[config.mk]
export PLATFORM = asap7
export DESIGN_NAME = uart_tx_param
export DESIGN_NICKNAME = d
export VERILOG_FILES = /design/src/rtl/uart_tx_param.sv
export SDC_FILE = /design/constraint.sdc
export NUM_CORES = 1
export LEC_CHECK = 0
export BUFFER_PORTS_ARGS = -buffer_cell BUFx2_ASAP7_75t_R
export CORE_AREA = 2.5 2.5 11.8 12
export CORNER = TC
export CTS_CLUSTER_SIZE = 40
export DETAILED_ROUTE_END_ITERATION = 16
export DIE_AREA = 0 0 14.3 14.5
export SETUP_SLACK_MARGIN = 10.0
export SYNTH_ARGS = -nofsm -noshare
export SYNTH_HDL_FRONTEND = slang
export SYNTH_SLANG_ARGS = --single-unit
[constraint.sdc]
# times in ps, capacitances in fF
create_clock -name clk -period 310 [get_ports clk]
set_clock_uncertainty 10 [all_clocks]
set_input_delay 46.5 -clock clk [delete_from_list [all_inputs] [get_ports clk]]
set_output_delay 46.5 -clock clk [all_outputs]
set_load 1 [all_outputs]
[src/rtl/uart_tx_param.sv]
// Parametrised UART transmitter: internal baud counter, valid/ready input,
// configurable data width, bit order, parity and stop-bit count.
module uart_tx_param #(
    parameter int DATA_WIDTH   = 8,
    parameter int CLKS_PER_BIT = 868,
    parameter int PARITY_MODE  = 0,
    parameter int STOP_BITS    = 1,
    parameter int MSB_FIRST    = 1
) (
    input  logic                  clk,
    input  logic                  rst_n,
    input  logic [DATA_WIDTH-1:0] tx_data,
    input  logic                  tx_valid,
    output logic                  tx_ready,
    output logic                  tx_out,
    output logic                  tx_busy,
    output logic                  tx_done
);

    generate
        if (DATA_WIDTH < 5 || DATA_WIDTH > 9 || CLKS_PER_BIT < 2 ||
            PARITY_MODE < 0 || PARITY_MODE > 2 ||
            STOP_BITS < 1 || STOP_BITS > 2 ||
            MSB_FIRST < 0 || MSB_FIRST > 1) begin : g_param_check
            $error("uart_tx_param: illegal parameter value");
        end
    endgenerate

    localparam int CNT_W = $clog2(CLKS_PER_BIT);

    typedef enum logic [2:0] {
        S_IDLE   = 3'd0,
        S_START  = 3'd1,
        S_DATA   = 3'd2,
        S_PARITY = 3'd3,
        S_STOP   = 3'd4
    } state_t;

    // Handshake: a word is taken on any rising edge where tx_valid and
    // tx_ready are both high; tx_ready is high exactly while in IDLE.
    state_t                r_state;
    logic [CNT_W-1:0]      r_cnt;
    logic [3:0]            r_idx;
    logic [DATA_WIDTH-1:0] r_shift;
    logic                  r_parity;
    logic                  r_tx;
    logic                  r_ready;
    logic                  r_busy;
    logic                  r_done;

    logic [DATA_WIDTH-1:0] w_load;
    logic                  w_parity;
    logic                  w_bit_end;

    // The shift register always emits bit 0 first, so MSB-first words are reversed on load.
    always_comb begin
        w_load = tx_data;
        if (MSB_FIRST != 0) begin
            for (int i = 0; i < DATA_WIDTH; i++) begin
                w_load[i] = tx_data[DATA_WIDTH-1-i];
            end
        end
    end

    assign w_parity  = (^tx_data) ^ (PARITY_MODE == 2);
    assign w_bit_end = (r_cnt == CNT_W'(CLKS_PER_BIT - 1));

    always_ff @(posedge clk or negedge rst_n) begin
        if (!rst_n) begin
            r_state  <= S_IDLE;
            r_cnt    <= '0;
            r_idx    <= '0;
            r_shift  <= '0;
            r_parity <= 1'b0;
            r_tx     <= 1'b1;
            r_ready  <= 1'b1;
            r_busy   <= 1'b0;
            r_done   <= 1'b0;
        end else begin
            r_done <= 1'b0;
            if (r_state != S_IDLE) begin
                r_cnt <= w_bit_end ? '0 : r_cnt + 1'b1;
            end
            case (r_state)
                S_IDLE: begin
                    if (tx_valid) begin
                        r_shift  <= w_load;
                        r_parity <= w_parity;
                        r_cnt    <= '0;
                        r_idx    <= '0;
                        r_tx     <= 1'b0;
                        r_ready  <= 1'b0;
                        r_busy   <= 1'b1;
                        r_state  <= S_START;
                    end
                end
                S_START: begin
                    if (w_bit_end) begin
                        r_tx    <= r_shift[0];
                        r_idx   <= '0;
                        r_state <= S_DATA;
                    end
                end
                S_DATA: begin
                    if (w_bit_end) begin
                        if (r_idx == 4'(DATA_WIDTH - 1)) begin
                            r_idx <= '0;
                            if (PARITY_MODE != 0) begin
                                r_tx    <= r_parity;
                                r_state <= S_PARITY;
                            end else begin
                                r_tx    <= 1'b1;
                                r_state <= S_STOP;
                            end
                        end else begin
                            r_idx   <= r_idx + 1'b1;
                            r_shift <= r_shift >> 1;
                            r_tx    <= r_shift[1];
                        end
                    end
                end
                S_PARITY: begin
                    if (w_bit_end) begin
                        r_tx    <= 1'b1;
                        r_idx   <= '0;
                        r_state <= S_STOP;
                    end
                end
                S_STOP: begin
                    // Completion cycle: back in IDLE with tx_done, so a held tx_valid is accepted at its end.
                    if (w_bit_end) begin
                        if (r_idx == 4'(STOP_BITS - 1)) begin
                            r_idx   <= '0;
                            r_done  <= 1'b1;
                            r_ready <= 1'b1;
                            r_busy  <= 1'b0;
                            r_state <= S_IDLE;
                        end else begin
                            r_idx <= r_idx + 1'b1;
                        end
                    end
                end
                default: begin
                    r_tx    <= 1'b1;
                    r_ready <= 1'b1;
                    r_busy  <= 1'b0;
                    r_state <= S_IDLE;
                end
            endcase
        end
    end

    assign tx_ready = r_ready;
    assign tx_out   = r_tx;
    assign tx_busy  = r_busy;
    assign tx_done  = r_done;

endmodule

## After elaboration in Yosys (flattened, before gate mapping)

Index checks and enable logic that the tools add are counted.

- Output and inout port bits: 4
- Bits of input ports: 11
- Logic and storage cells: 78
- Flip-flop bits (word level): 29

- Bitwise gates (word level): 2
- Reductions and logical operators: 12
- Equal/unequal tests: 15
- Add/subtract/negate cells: 2
- Mux-type cells: 39

Operators by type and width:

| operator | number |
|---|---|
| 2-to-1 mux 10 bit | 4 |
| 2-to-1 mux 4 bit | 6 |
| 2-to-1 mux 8 bit | 3 |
| 2-to-1 mux 3 bit | 7 |
| != test 2 bit, second input constant | 8 |
| case mux 4 bit (4 select lines) | 1 |
| case mux 8 bit (2 select lines) | 1 |
| case mux 3 bit (5 select lines) | 1 |
| 2-to-1 mux 1 bit | 13 |
| adder 10 x 1 -> 10 bit, second input constant | 1 |
| equality test 10 bit, second input constant | 1 |
| AND reduction 5 bit | 2 |
| AND reduction 4 bit | 2 |
| AND reduction 7 bit | 1 |
| equality test 3 x 2 -> 1 bit, second input constant | 2 |
| case mux 1 bit (3 select lines) | 2 |
| case mux 1 bit (5 select lines) | 1 |
| adder 4 x 1 -> 4 bit, second input constant | 1 |
| equality test 4 x 3 -> 1 bit, second input constant | 1 |
| logical NOT 4 bit | 1 |
| nonzero test 4 bit | 1 |
| equality test 3 x 1 -> 1 bit, second input constant | 1 |
| equality test 3 bit, second input constant | 1 |
| logical NOT 3 bit | 1 |
| other kinds (6) | 7 |

## Longest topological paths before layout

Gate-level depths: netlist of the first run.

- Depth after elaboration: 5
- Mapped depth: 8
- Gate-level depth less buffers: 6

## Least setup slack after synthesis of the first run

OpenSTA, ideal clock, no wires.

- Kind: reg-to-reg
- Start point: register r_cnt[6]
- End point: register r_idx[1]
- Cell stages (with the launch flop): 7
- Arrival time: 259.1 ps
- Setup slack: 22.5 ps
- Data required time: 281.5 ps
- Period minus slack after synthesis: 287.5 ps
- Buffers on the path: 0
- Cell sequence: DFFASRHQNx1 > NOR2x1 > AND5x1 > AO21x2 > AND2x4 > AND5x1 > OR3x2

- Cells in the longest elaborated chain, start to end: 3
- Elaborated cells between the ends (all ways): 5

Ends and longest elaborated chain:

| what | RTL line | RTL |
|---|---|---|
| start, declared | 42 | `logic [CNT_W-1:0] r_cnt;` |
| start signal, assigned | 82 | `r_cnt <= w_bit_end ? '0 : r_cnt + 1'b1;` |
| equality test 10 bit * | 66 | `assign w_bit_end = (r_cnt == CNT_W'(CLKS_PER_BIT - 1));` |
| != test 2 x 1 -> 1 bit (no source line) or != test 2 bit (tied branches) | - |  |
| AND reduction 5 bit (no source line) * | - |  |
| end signal, assigned | 116 | `r_idx <= r_idx + 1'b1;` |
| end signal, assigned | 139 | `r_idx <= r_idx + 1'b1;` |
| end, declared | 43 | `logic [3:0] r_idx;` |

Every way passes the cells marked *; elsewhere a longest branch is shown, timed or not.
A chain may end at the register's enable or synchronous reset.

## Worst setup path after layout of the first run

- Start point: register r_cnt[1]
- End point: register r_idx[1]

Same word-level chain as after synthesis.

==> results.txt, run 1 <==
The class of the most critical hold timing path is in2async. The endpoint identified for the worst register-to-register timing path is r_idx[1]. The critical path capture point is r_idx[1]. The number of max-slew violations in the final report is 0.

The largest individual stage delay along the critical path comes from the cell DFFASRHQNx1_ASAP7_75t_R. The worst register-to-register path begins at r_cnt[1]. The area of the mapped netlist came out at between 20 and 30 um2. The count of buffers added on input and output ports is 14. Setup repair after global routing left no endpoint under its margin.

The top cell type's share of synthesized area came out at 43.31%. The adder and majority cell fraction of the synthesized area is 0%. The worst setup path is of the reg2reg kind. The floorplan row count is 34.

The biggest area contributor in the post-synthesis netlist is DFFASRHQNx1_ASAP7_75t_R. Walking the worst path, the cells encountered are NOR2x1, AND5x1, AO21x2, AND2x4, AND5x1, OR3x2. The endpoint kind of the worst setup timing path is a register.

The stage delay of the slowest cell on the critical path is 77 ps. Global routing used 5.220% of the available M3 tracks. The maximum fanout along the worst path is 8. From bottom edge to top edge, the die measures roughly 15 um.

The aggregate global routing overflow came out at 0. In this run the standard cell core region covers 84.77 um2. The CTS tree is built. Across the VDD grid, the largest voltage drop is 1.657 mV.

The simple-gate area share of the yosys netlist is 24.81%. The synthesized netlist devotes about a quarter of its cell area to compound gates. In this run the mean area of a mapped cell was 0.1442 um2.

OpenSTA, run right after detailed placement, puts the worst setup slack at 21.04 ps. The weighted congestion reported at the end of routability-driven placement is about 0.53. The vias after detailed routing is ~1,800. Summed over all layers, the routed wires come to slightly below 500 um.

Data arrives at the worst endpoint at 319 ps. The number of fill cells in the layout is approximately 450. The most frequent cell on the critical path is AND5x1_ASAP7_75t_R. Synthesis inferred 29 register bits.

The CTS buffer count is 5. The internal cell power came out at 0.1291 mW. The detail-routed net length per standard cell came out at 1.565 um.

The sequential group share of total power is 43.6%. Of the total synthesized cell area, the portion taken by XOR and XNOR cells is 1.953%. The switching part of the total came out at 25.98%. The clock period could shrink to 293.0 ps. After clock tree synthesis, the clock-pin slew on the worst setup and hold paths is 30 ps. The global routing usage on M4 came out at 1.684%.

Overall power consumption after layout is estimated at 0.1745 mW. At the worst endpoint, the required time is 336 ps. The final critical-path share of the clock period is between 90% and 100%.

The first detailed-routing pass took 3 iterations. The clock network burns 52.0% of the power. The number of max-capacitance violations reported is 0. The unique cell type count in the Yosys netlist came out at 36. The setup slack after layout came out at between 15 and 20 ps. The fraction of final layout cells sized beyond drive strength 1 is 32.50%. The clock tree buffer depth came out at 2. Setup violations remaining at the end of the flow were counted as 0. Tracing the worst setup path back leads to its startpoint at r_cnt[1]. The count of cells along the worst register-to-register path came out at 6. The setup TNS came out at 0 ps.

The largest family of logic cells by synthesized area is simple AND/OR/NAND/NOR gates. The final net count is 250. The leakage power figure came out at between 20 and 30 nW. The pin count of the biggest net entering global routing is 30. The library cell used as clock root buffer is BUFx2_ASAP7_75t_R. The clock sink count is 29. The logic gate share of total power is approximately 4.4%. The die outline area came out at approximately 210 um2. The number of inserted diodes is 0. In this run the power density over the cells is 5517 nW/um2. The register area came out at 10.99 um2. The instance count of the mapped netlist came out at 176.

In the post-synthesis netlist, the biggest area contributors are DFFASRHQNx1_ASAP7_75t_R 43%, AO21x1_ASAP7_75t_R 4.8%, NOR2x1_ASAP7_75t_R 4.8%, AOI21x1_ASAP7_75t_R 4.6%, NAND2x1_ASAP7_75t_R 4.1%. Across all register-to-register paths, the minimum setup slack is 17 ps. The total count of hold-check failures in the final report is 0. In this run the remaining antenna-violating nets after routing total 0. The first global-routing pass estimated just under 800 um of wire. The total number of H-tree levels came out at 2. The placed standard-cell area is 30.49 um2. Counting buffers and inverters, the worst setup path is 6 cells deep.

M2 is the most crowded layer. STA classifies the critical path startpoint as a register. The die extent in x is around 14 um. The kind of cell adding the most delay to the critical path is simple AND/OR/NAND/NOR gates. The starting density of the core is 29.95%. The top achievable clock speed is 3.413 GHz. The transition at the pin with the smallest max-transition slack is 136.0 ps. Dividing the detail-routed via count by the number of cells gives 5.964. The via count of the first global-routing pass came to 1,692. The finished cells cover between 30 and 40 um2. The DRC violations left is 0.

The number of violations reported at the end of detailed-routing iteration 0 is 47. The number of buffers and inverters on the critical path is 0. For this design the total switching power over the nets is 0.04532 mW. The flow ran to the end, and the final reports show no timing, DRC or antenna violations. The multi-input gate area in the final layout is 12.89 um2.

The portion of the post-synthesis area used by sequential elements came out at a little over two fifths. The synthesis-to-finish area growth is 24.58%. The routing usage on M2 came out at between 6 and 7%. During I/O placement, the number of pins put on the boundary was 15.

The placed wire-length estimate after detailed placement is 365.1 um. The worst-case headroom to the max-slew limit came out at 57.50%. The clock latency of the later-clocked register in the worst-skew pair is 51 ps. For this run, the total global-route usage over all layers was measured as 2.880%.

The number of warnings printed during yosys synthesis is 1.
## registers in the layout (all words and copies together), names as in the netlist
signal and cells:
tx_busy 1, tx_done 1, r_state 3, tx_ready 1, tx_out 1, r_idx 4, r_shift 8, r_cnt 10
## cells in the final DEF, fill, tap and decap left out, types with 8 or more instances in the layout
cell	n
INVx1_ASAP7_75t_R	14
OAI21x1_ASAP7_75t_R	8
TIEHIx1_ASAP7_75t_R	29
AO21x1_ASAP7_75t_R	14
DFFASRHQNx1_ASAP7_75t_R	29
BUFx2_ASAP7_75t_R	20
NOR2x1_ASAP7_75t_R	14
AOI21x1_ASAP7_75t_R	10
OA21x2_ASAP7_75t_R	8
NAND2x1_ASAP7_75t_R	12
BUFx3_ASAP7_75t_R	19
OA211x2_ASAP7_75t_R	8
## per-layer routing
| metal | wire, um | up-vias | part of all wire, % |
|---|---|---|---|
| M1 | - | 726 | - |
| M2 | 206 | 1042 | 43 |
| M3 | 218 | 60 | 45 |
| M4 | 44 | 9 | 9.1 |
| M5 | 13 | 0 | 2.7 |
| M6 | 0 | 0 | 0 |
| M7 | 0 | - | 0 |
## final cells by class
class | instances | area share, %
clock buffers | 8 | 2.905
well taps | 68 | 6.270
inverters | 15 | 2.121
repair buffers | 35 | 9.175
multi-input cells | 124 | 40.76
tie cells | 29 | 4.011
flip-flops and latches | 29 | 34.76
## power by group through the flow
stage / Clock, mW / Combinational [mW] / Sequential [mW]
2_1_floorplan: 0 / 0.00244 / 0.0787
3_3_place_gp: 0 / 0.00737 / 0.0787
3_5_place_dp: 0 / 0.00736 / 0.0787
4_1_cts: 0.0921 / 0.00737 / 0.0761
5_1_grt: 0.0957 / 0.00824 / 0.0760
6_report: 0.0908 / 0.00760 / 0.0761
## what timing repair did
action / in CTS / in global routing
setup endpoints to repair: 0 / 2
resized for setup: 0 / 0
setup buffers: 0 / 1
endpoints found under the hold margin: 0 / 1
hold buffers: 0 / 1
## Yosys cell counts
cell	number
OA21x2_ASAP7_75t_R	8
XOR2x2_ASAP7_75t_R	1
AOI21x1_ASAP7_75t_R	10
AND5x1_ASAP7_75t_R	7
AND4x1_ASAP7_75t_R	2
OAI22x1_ASAP7_75t_R	2
AO22x2_ASAP7_75t_R	1
OA211x2_ASAP7_75t_R	8
INVx2_ASAP7_75t_R	1
AND3x1_ASAP7_75t_R	6
XNOR2x2_ASAP7_75t_R	1
OR5x1_ASAP7_75t_R	1
AND4x2_ASAP7_75t_R	2
XNOR2x1_ASAP7_75t_R	1
NOR2x1_ASAP7_75t_R	14
OR4x1_ASAP7_75t_R	3
AO21x1_ASAP7_75t_R	14
OR3x2_ASAP7_75t_R	2
NAND2x1_ASAP7_75t_R	12
AND2x6_ASAP7_75t_R	1
BUFx5_ASAP7_75t_R	1
BUFx6f_ASAP7_75t_R	3
BUFx2_ASAP7_75t_R	2
DFFASRHQNx1_ASAP7_75t_R	29
NAND3x1_ASAP7_75t_R	1
INVx1_ASAP7_75t_R	14
AO21x2_ASAP7_75t_R	2
OR2x2_ASAP7_75t_R	4
OAI21x1_ASAP7_75t_R	8
AO32x1_ASAP7_75t_R	2
TIEHIx1_ASAP7_75t_R	1
AND2x2_ASAP7_75t_R	2
AND2x4_ASAP7_75t_R	1
OA22x2_ASAP7_75t_R	1
BUFx3_ASAP7_75t_R	1
OR3x1_ASAP7_75t_R	7
## logic make-up (layout without fill, tap and decap cells)
kind of cell / Yosys count / in the layout
AOI/OAI and AO/OA: 56 / 56
xor gates and xnor gates: 3 / 3
and+or+nand+nor: 65 / 65
buffers and inverters: 22 / 58
other: 1 / 29
DFF: 29 / 29
## worst min path at each step
stage               startpoint          to  slack [ps]
CTS                 tx_data[0]  r_shift[7]           2
detailed placement  r_shift[0]  r_shift[0]          47
global placement    r_shift[0]  r_shift[0]          46
global route             rst_n    r_cnt[6]           4
floorplan                rst_n      tx_out          10
finish                   rst_n    r_cnt[6]           3
## stage by stage
step / hold WS (ps) / util [%] / cells
floorplan: 9.832 / - / 204
global placement: 46.45 / 35.96 / 298
detailed placement: 46.88 / 35.96 / 298
CTS: 2.335 / 37.05 / 306
global route: 4.388 / 37.31 / 308
finish: 3.003 / 37.31 / 308
(Power assumes the default switching activity.)
==> run 2: changes to the inputs <==
==> constraint.sdc (replaced) <==
# times in ps, capacitances in fF
create_clock -name clk -period 310 [get_ports clk]
set_clock_uncertainty 10 [all_clocks]
set_input_delay 77.5 -clock clk [delete_from_list [all_inputs] [get_ports clk]]
set_output_delay 77.5 -clock clk [all_outputs]
set_load 1 [all_outputs]
==> results.txt, run 2 (synthesis results as in run 1) <==
The detailed-route wire length came out at 478 um. Routability-driven placement finished with a final weighted congestion of ~0.55. The number of fill cells in the layout is around 430.

The launch point of the worst reg-to-reg path is r_cnt[1]. The detail-routed net length per standard cell came out at 1.547 um. The first global-routing pass estimated 790 um of wire. The maximum fanout along the worst path is 4. The fraction of final layout cells sized beyond drive strength 1 is 32.78%. The pre-CTS setup slack came out at 14.02 ps.

STA classifies the critical path endpoint as a register. The reg-to-reg setup timing slack is between 15 and 20 ps. The worst setup path startpoint is r_cnt[1]. 15 I/O pins were placed. The total routing resource utilization after global routing is about 2.9%.

The starting density of the core came out at between 20% and 30%. The leakage power figure came out at 29.46 nW. The placed wire-length estimate after detailed placement came out at 358.3 um.

The total count of hold-check failures in the final report is 0. The post-CTS clock slew at the launch and capture registers of the worst setup and hold paths is 30 ps. The via count of the first global-routing pass is around 1,700. The number of flip-flops in the largest register came out at 10.

The final worst hold slack came out at 34.86 ps. The net load switching power is 0.04480 mW. The library cell used as clock root buffer is BUFx2_ASAP7_75t_R. The final-report setup violation count is 0. The logic gate share of total power is under 10%. The synthesis-to-finish area growth came out at 24.47%. The slowest stage cell on the critical path is DFFASRHQNx1_ASAP7_75t_R. The aggregate global routing overflow is 0. The portion of total power attributed to the clock network came out at 50.6%. The final critical-path share of the clock period came out at 94.36%.

The setup TNS is 0 ps. The endpoint identified for the worst register-to-register timing path is r_cnt[8]. The critical path is of the reg2reg type. In the routed design, unresolved DRC markers number 0. The routing usage on M2 is approximately 6.5%. The longest clock path from root to sink contains 2 buffers. Dividing the detail-routed via count by the number of cells gives 5.968. The top cell types in the final layout, fill and taps aside, are 29 x DFFASRHQNx1_ASAP7_75t_R, 29 x TIEHIx1_ASAP7_75t_R, 22 x BUFx3_ASAP7_75t_R. Setup repair after global routing left no endpoint under its margin. The pin count of the biggest net entering global routing is 30. Global routing used ~1.7% of the available M4 tracks.

The final net count came out at 251. The vertical die dimension came out at around 15 um. The number of violations reported at the end of detailed-routing iteration 0 is 39.

In the global route stage, M3 resource usage came out at 4.875%. The worst endpoint data arrival time came out at 315 ps. In this run the power density over the cells is 5347 nW/um2. TritonCTS built the clock tree.

The data required time of the worst path came out at roughly 330 ps. In the final layout, the registers with the most flip-flops are r_cnt: 10 flops, r_shift: 8 flops, r_idx: 4 flops. The count of cells along the worst register-to-register path is 5.

Across the VDD grid, the largest voltage drop is approximately 1.7 mV. The worst hold path belongs to the class in2reg. 0 antenna diodes ended up in the layout. The floorplan row count is 34. The die is roughly 14 um wide. The floorplan step defined a die boundary enclosing between 200 and 250 um2. The number of hold buffers added after CTS came out at 0. After clock tree synthesis, the repair step resized 0 gates.

Across all setup checks in the final design, the least slack found is 17.49 ps. The run finished with clean final reports. The top achievable clock speed came out at 3.419 GHz.

The CTS buffer count came out at 5. The vias after detailed routing is 1,844. The final core area utilization came out at 37.27%.

The register name with the most flops is r_cnt. Walking the worst path, the cells encountered are OR4x1, OR2x2, OR5x1, XNOR2x1, NOR2x1. Of the total power, the share spent switching nets is between 20% and 30%. The launching element type of the critical path is a register. For the pin with the worst max-slew slack, the measured transition is 133.6 ps. The worst-case headroom to the max-slew limit came out at 58.24%. The total number of H-tree levels came out at 2. Across the run, the number of max-cap violations was 0.

The region available for standard cell placement spans 84.77 um2. The internal cell power came out at 0.1241 mW. M2 is the most crowded layer. Once detail routing completed, the nets flagged for antenna violations numbered 0. The critical path capture point is r_cnt[8]. For this design, the sink count on the clock tree is 29. The number of max-slew violations in the final report is 0. The stage delay of the slowest cell on the critical path came out at 76 ps. At the later pin of the worst-skew pair, clock insertion delay measures 50 ps. Sequential cells burn 45.0% of the power. The quantity of I/O buffers inserted on ports is 14. The shortest clock period the worst path allows after layout came out at 292.5 ps. The iteration count of the initial detailed-routing pass is 3.
## run 2: how the worst min path moves through the flow
stage	slack [ps]	start	to	cells after the start
floorplan	41	rst_n	tx_out	0
global placement	46	r_shift[0]	r_shift[0]	1
detailed placement	47	r_shift[0]	r_shift[0]	1
CTS	33	tx_data[0]	r_shift[7]	2
global route	31	tx_data[0]	r_shift[7]	2
finish	35	tx_data[0]	r_shift[7]	2
## run 2: per-layer routing
metal	share of wire [%]	routed length, um
M4	8.8	42
M5	3.3	16
M7	0	0
M3	45	213
M2	43	205
M6	0	0
## run 2: per-stage QoR
stage / total power [mW] / cells / cell area, um2
finish: 0.1689 / 309 / 31.59
global route: 0.1748 / 309 / 31.59
CTS: 0.1713 / 306 / 31.33
detailed placement: 0.08609 / 297 / 30.40
global placement: 0.08613 / 297 / 30.40
floorplan: 0.08117 / 204 / 26.61
## run 2: area by class of cell
type	count	area (um2)	share of cell area (%)
multi-input combinational	124	12.89	40.79
sequential	29	10.99	34.79
timing repair buffer	36	2.945	9.322
tap	68	1.983	6.276
tie	29	1.268	4.015
clock buffer	8	0.8456	2.677
inverter	15	0.6707	2.123
## run 2: worst max-delay path: cells and delay by family, from the launching register on
kind	cells	cell delay, ps
AND/OR/NAND/NOR	4	160
flip-flops	1	76
XOR/XNOR	1	27
## run 2: power by group through the flow
stage | clock, mW | sequential (mW) | combinational (mW)
after detailed placement | 0 | 0.0787 | 0.00737
after floorplan | 0 | 0.0787 | 0.00244
after global placement | 0 | 0.0787 | 0.00740
after CTS | 0.0879 | 0.0760 | 0.00738
final | 0.0855 | 0.0761 | 0.00739
after global routing | 0.0907 | 0.0760 | 0.00809
## run 2: timing repair
action / CTS / global route
pin swaps: 0 / 3
setup buffers: 1 / 3
endpoints found under the setup margin: 2 / 5
==> run 3: changes to the inputs <==
--- a/config.mk
+++ b/config.mk
@@ -6,11 +6,11 @@
 export NUM_CORES = 1
 export LEC_CHECK = 0
 export BUFFER_PORTS_ARGS = -buffer_cell BUFx2_ASAP7_75t_R
-export CORE_AREA = 2.5 2.5 11.8 12
+export CORE_AREA = 2.5 2.5 10.4 13.7
 export CORNER = TC
 export CTS_CLUSTER_SIZE = 40
 export DETAILED_ROUTE_END_ITERATION = 16
-export DIE_AREA = 0 0 14.3 14.5
+export DIE_AREA = 0 0 12.9 16.2
 export SETUP_SLACK_MARGIN = 10.0
 export SYNTH_ARGS = -nofsm -noshare
 export SYNTH_HDL_FRONTEND = slang
==> results.txt, run 3 (synthesis results as in run 1) <==
The library cell used as clock root buffer is BUFx4_ASAP7_75t_R. The setup TNS came out at 0 ps. Post-CTS timing repair inserted 0 buffers for setup. Global routing consumed, over all layers together, 2.867% of the routing resources.

The launching element type of the critical path is a register. The weighted congestion reported at the end of routability-driven placement came out at 0.4924. The capture instance of the worst register-to-register path is r_idx[1].

Counting along the longest clock path gives a buffer depth of 2. After floorplanning, the core was divided into 40 placement rows. Across the run, the number of max-cap violations was 0. Leaving out fill and tap cells, the most frequent cells in the layout are 29 x DFFASRHQNx1_ASAP7_75t_R, 29 x TIEHIx1_ASAP7_75t_R, 21 x BUFx3_ASAP7_75t_R. The first global-routing pass estimated 787 um of wire.

The count of cells along the worst register-to-register path came out at 6. The final critical-path share of the clock period came out at 94.40%. More flip-flops sit in one register than any other, and that register is r_cnt. The leakage power figure came out at between 20 and 30 nW. The final instance area is 32.00 um2. The endpoint kind of the worst setup timing path is a register. In the routed design, unresolved DRC markers number 0.

The number of violations reported at the end of detailed-routing iteration 0 came out at 53. The reg-to-reg setup timing slack is between 15 and 20 ps. The pin count of the biggest net entering global routing is 17. 15 I/O pins were placed. Setup repair after global routing left no endpoint under its margin. In this run the worst path has a maximum fanout of 8. The critical path is of the reg2reg type. The post-cts gate resize count came out at 0. The fraction of final layout cells sized beyond drive strength 1 is 32.50%. For the worst setup path, the data required time is 338 ps. The first detailed-routing pass ran for 2 iterations. After detailed routing, the average wire length per cell comes to 1.478 um. Dividing the detail-routed via count by the number of cells gives 5.603.

The placed wire-length estimate after detailed placement came out at 379.7 um. The die outline area is ~210 um2. In this run the horizontal extent of the chip is between 10 and 15 um. The multi-input gate area in the final layout came out at ~13 um2. The CTS buffer count came out at 5. The startpoint identified for the worst register-to-register timing path is r_cnt[1]. The final net count is between 200 and 300. The M3 usage in global routing is 6.129%.

In the global route stage, M2 resource usage came out at 5.202%. The worst-case headroom to the max-slew limit came out at between 70% and 80%. Setup violations remaining at the end of the flow were counted as 0.

The worst endpoint data arrival time came out at 320 ps. Subtracting the final worst setup slack from the clock period gives ~290 ps. The total count of hold-check failures in the final report came out at 0. The top achievable clock speed came out at 3.417 GHz.

For the pin with the worst max-slew slack, the measured transition is 89.57 ps. TritonCTS built the clock tree. The starting density of the core is 30.02%. The largest registers in the layout are r_cnt: 10 flops, r_shift: 8 flops, r_idx: 4 flops.

The vertical die dimension came out at 16.20 um. The number of flip-flops in the largest register is 10. The number of hold buffers added after CTS is 0. The later pin in the worst-skew pair is clocked with a latency of 54 ps. The antenna violation net count after detailed routing is 0.

The number of fill cells in the layout is 445. The number of inserted diodes came out at 0. The run finished with clean final reports.

The total number of H-tree levels came out at 2. The peak supply drop is 1.686 mV. The area of the core is 84.56 um2. The sequential cells in the finished layout cover a total of 10.99 um2. The power density relative to cell area is about 5600 nW/um2.

The placed standard-cell area is 30.84 um2. Counting every sink on the clock net gives 29. The vias after detailed routing is around 1,800.

The global routing usage on M4 is ~1.4%. The worst hold path belongs to the class in2async. The detailed-route wire length came out at 473 um. The post-CTS clock slew at the launch and capture registers of the worst setup and hold paths is 20 ps. The layer flagged by global routing as most heavily used is M3. The aggregate global routing overflow came out at 0.

The number of max-slew violations in the final report was 0. From synthesis to final layout, the design area changed by 26.08%. The quantity of I/O buffers inserted on ports is 14. The via count of the first global-routing pass came out at 1,767.
run 3: cell count changes in the layout (fill, tap and decap cells not counted), sizes merged:
cell  change
BUF       -1
run 3: worst max-delay path by stage:
stage               cells after the start       end  slack, ps     start
finish                                  6  r_idx[1]         17  r_cnt[1]
global route                            6  r_idx[1]          9  r_cnt[1]
CTS                                     6  r_idx[1]         12  r_cnt[0]
detailed placement                      6  r_idx[1]         17  r_cnt[0]
global placement                        6  r_idx[1]         20  r_cnt[0]
floorplan                               6  r_idx[1]         22  r_cnt[6]
run 3: area by class of cell:
type / count / area share [%]
Tie cell: 29 / 3.964
Sequential cell: 29 / 34.35
Timing Repair Buffer: 35 / 8.929
Inverter: 15 / 2.096
Clock buffer: 8 / 3.098
Tap cell: 80 / 7.289
Multi-Input combinational cell: 124 / 40.27
run 3: report_power, final:
group | switching, mW | internal [mW] | total [mW] | leakage (nW)
clock network | 0.0372 | 0.0590 | 0.0963 | 1.28
logic | 0.00574 | 0.00192 | 0.00768 | 23.1
registers | 0 | 0.0765 | 0.0765 | 5.02
total | 0.0430 | 0.137 | 0.180 | 29.4
run 3: worst max-delay path, cell delays in order, from the launching register on:
cell	delay (ps)
DFFASRHQNx1_ASAP7_75t_R	73
NOR2x1_ASAP7_75t_R	22
AND5x1_ASAP7_75t_R	48
AO21x2_ASAP7_75t_R	33
AND2x4_ASAP7_75t_R	28
AND5x1_ASAP7_75t_R	41
OR3x2_ASAP7_75t_R	18
run 3: per-layer routing:
| metal | routed length (um) | part of all wire (%) |
|---|---|---|
| M7 | 0 | 0 |
| M6 | 0 | 0 |
| M5 | 20 | 4.2 |
| M4 | 33 | 7.0 |
| M3 | 253 | 53 |
| M2 | 165 | 35 |
run 3: metrics by stage:
step | utilization [%] | power [mW] | hold slack (ps) | cells | worst slack (ps)
5_1_grt | 37.84 | 0.1864 | 17.60 | 320 | 9.171
2_1_floorplan | - | 0.08117 | 40.83 | 204 | 22.48
3_3_place_gp | 36.47 | 0.08637 | 46.23 | 310 | 20.20
6_report | 37.84 | 0.1804 | 17.39 | 320 | 17.35
3_5_place_dp | 36.47 | 0.08637 | 46.81 | 310 | 17.03
4_1_cts | 37.64 | 0.1825 | 17.69 | 318 | 11.62
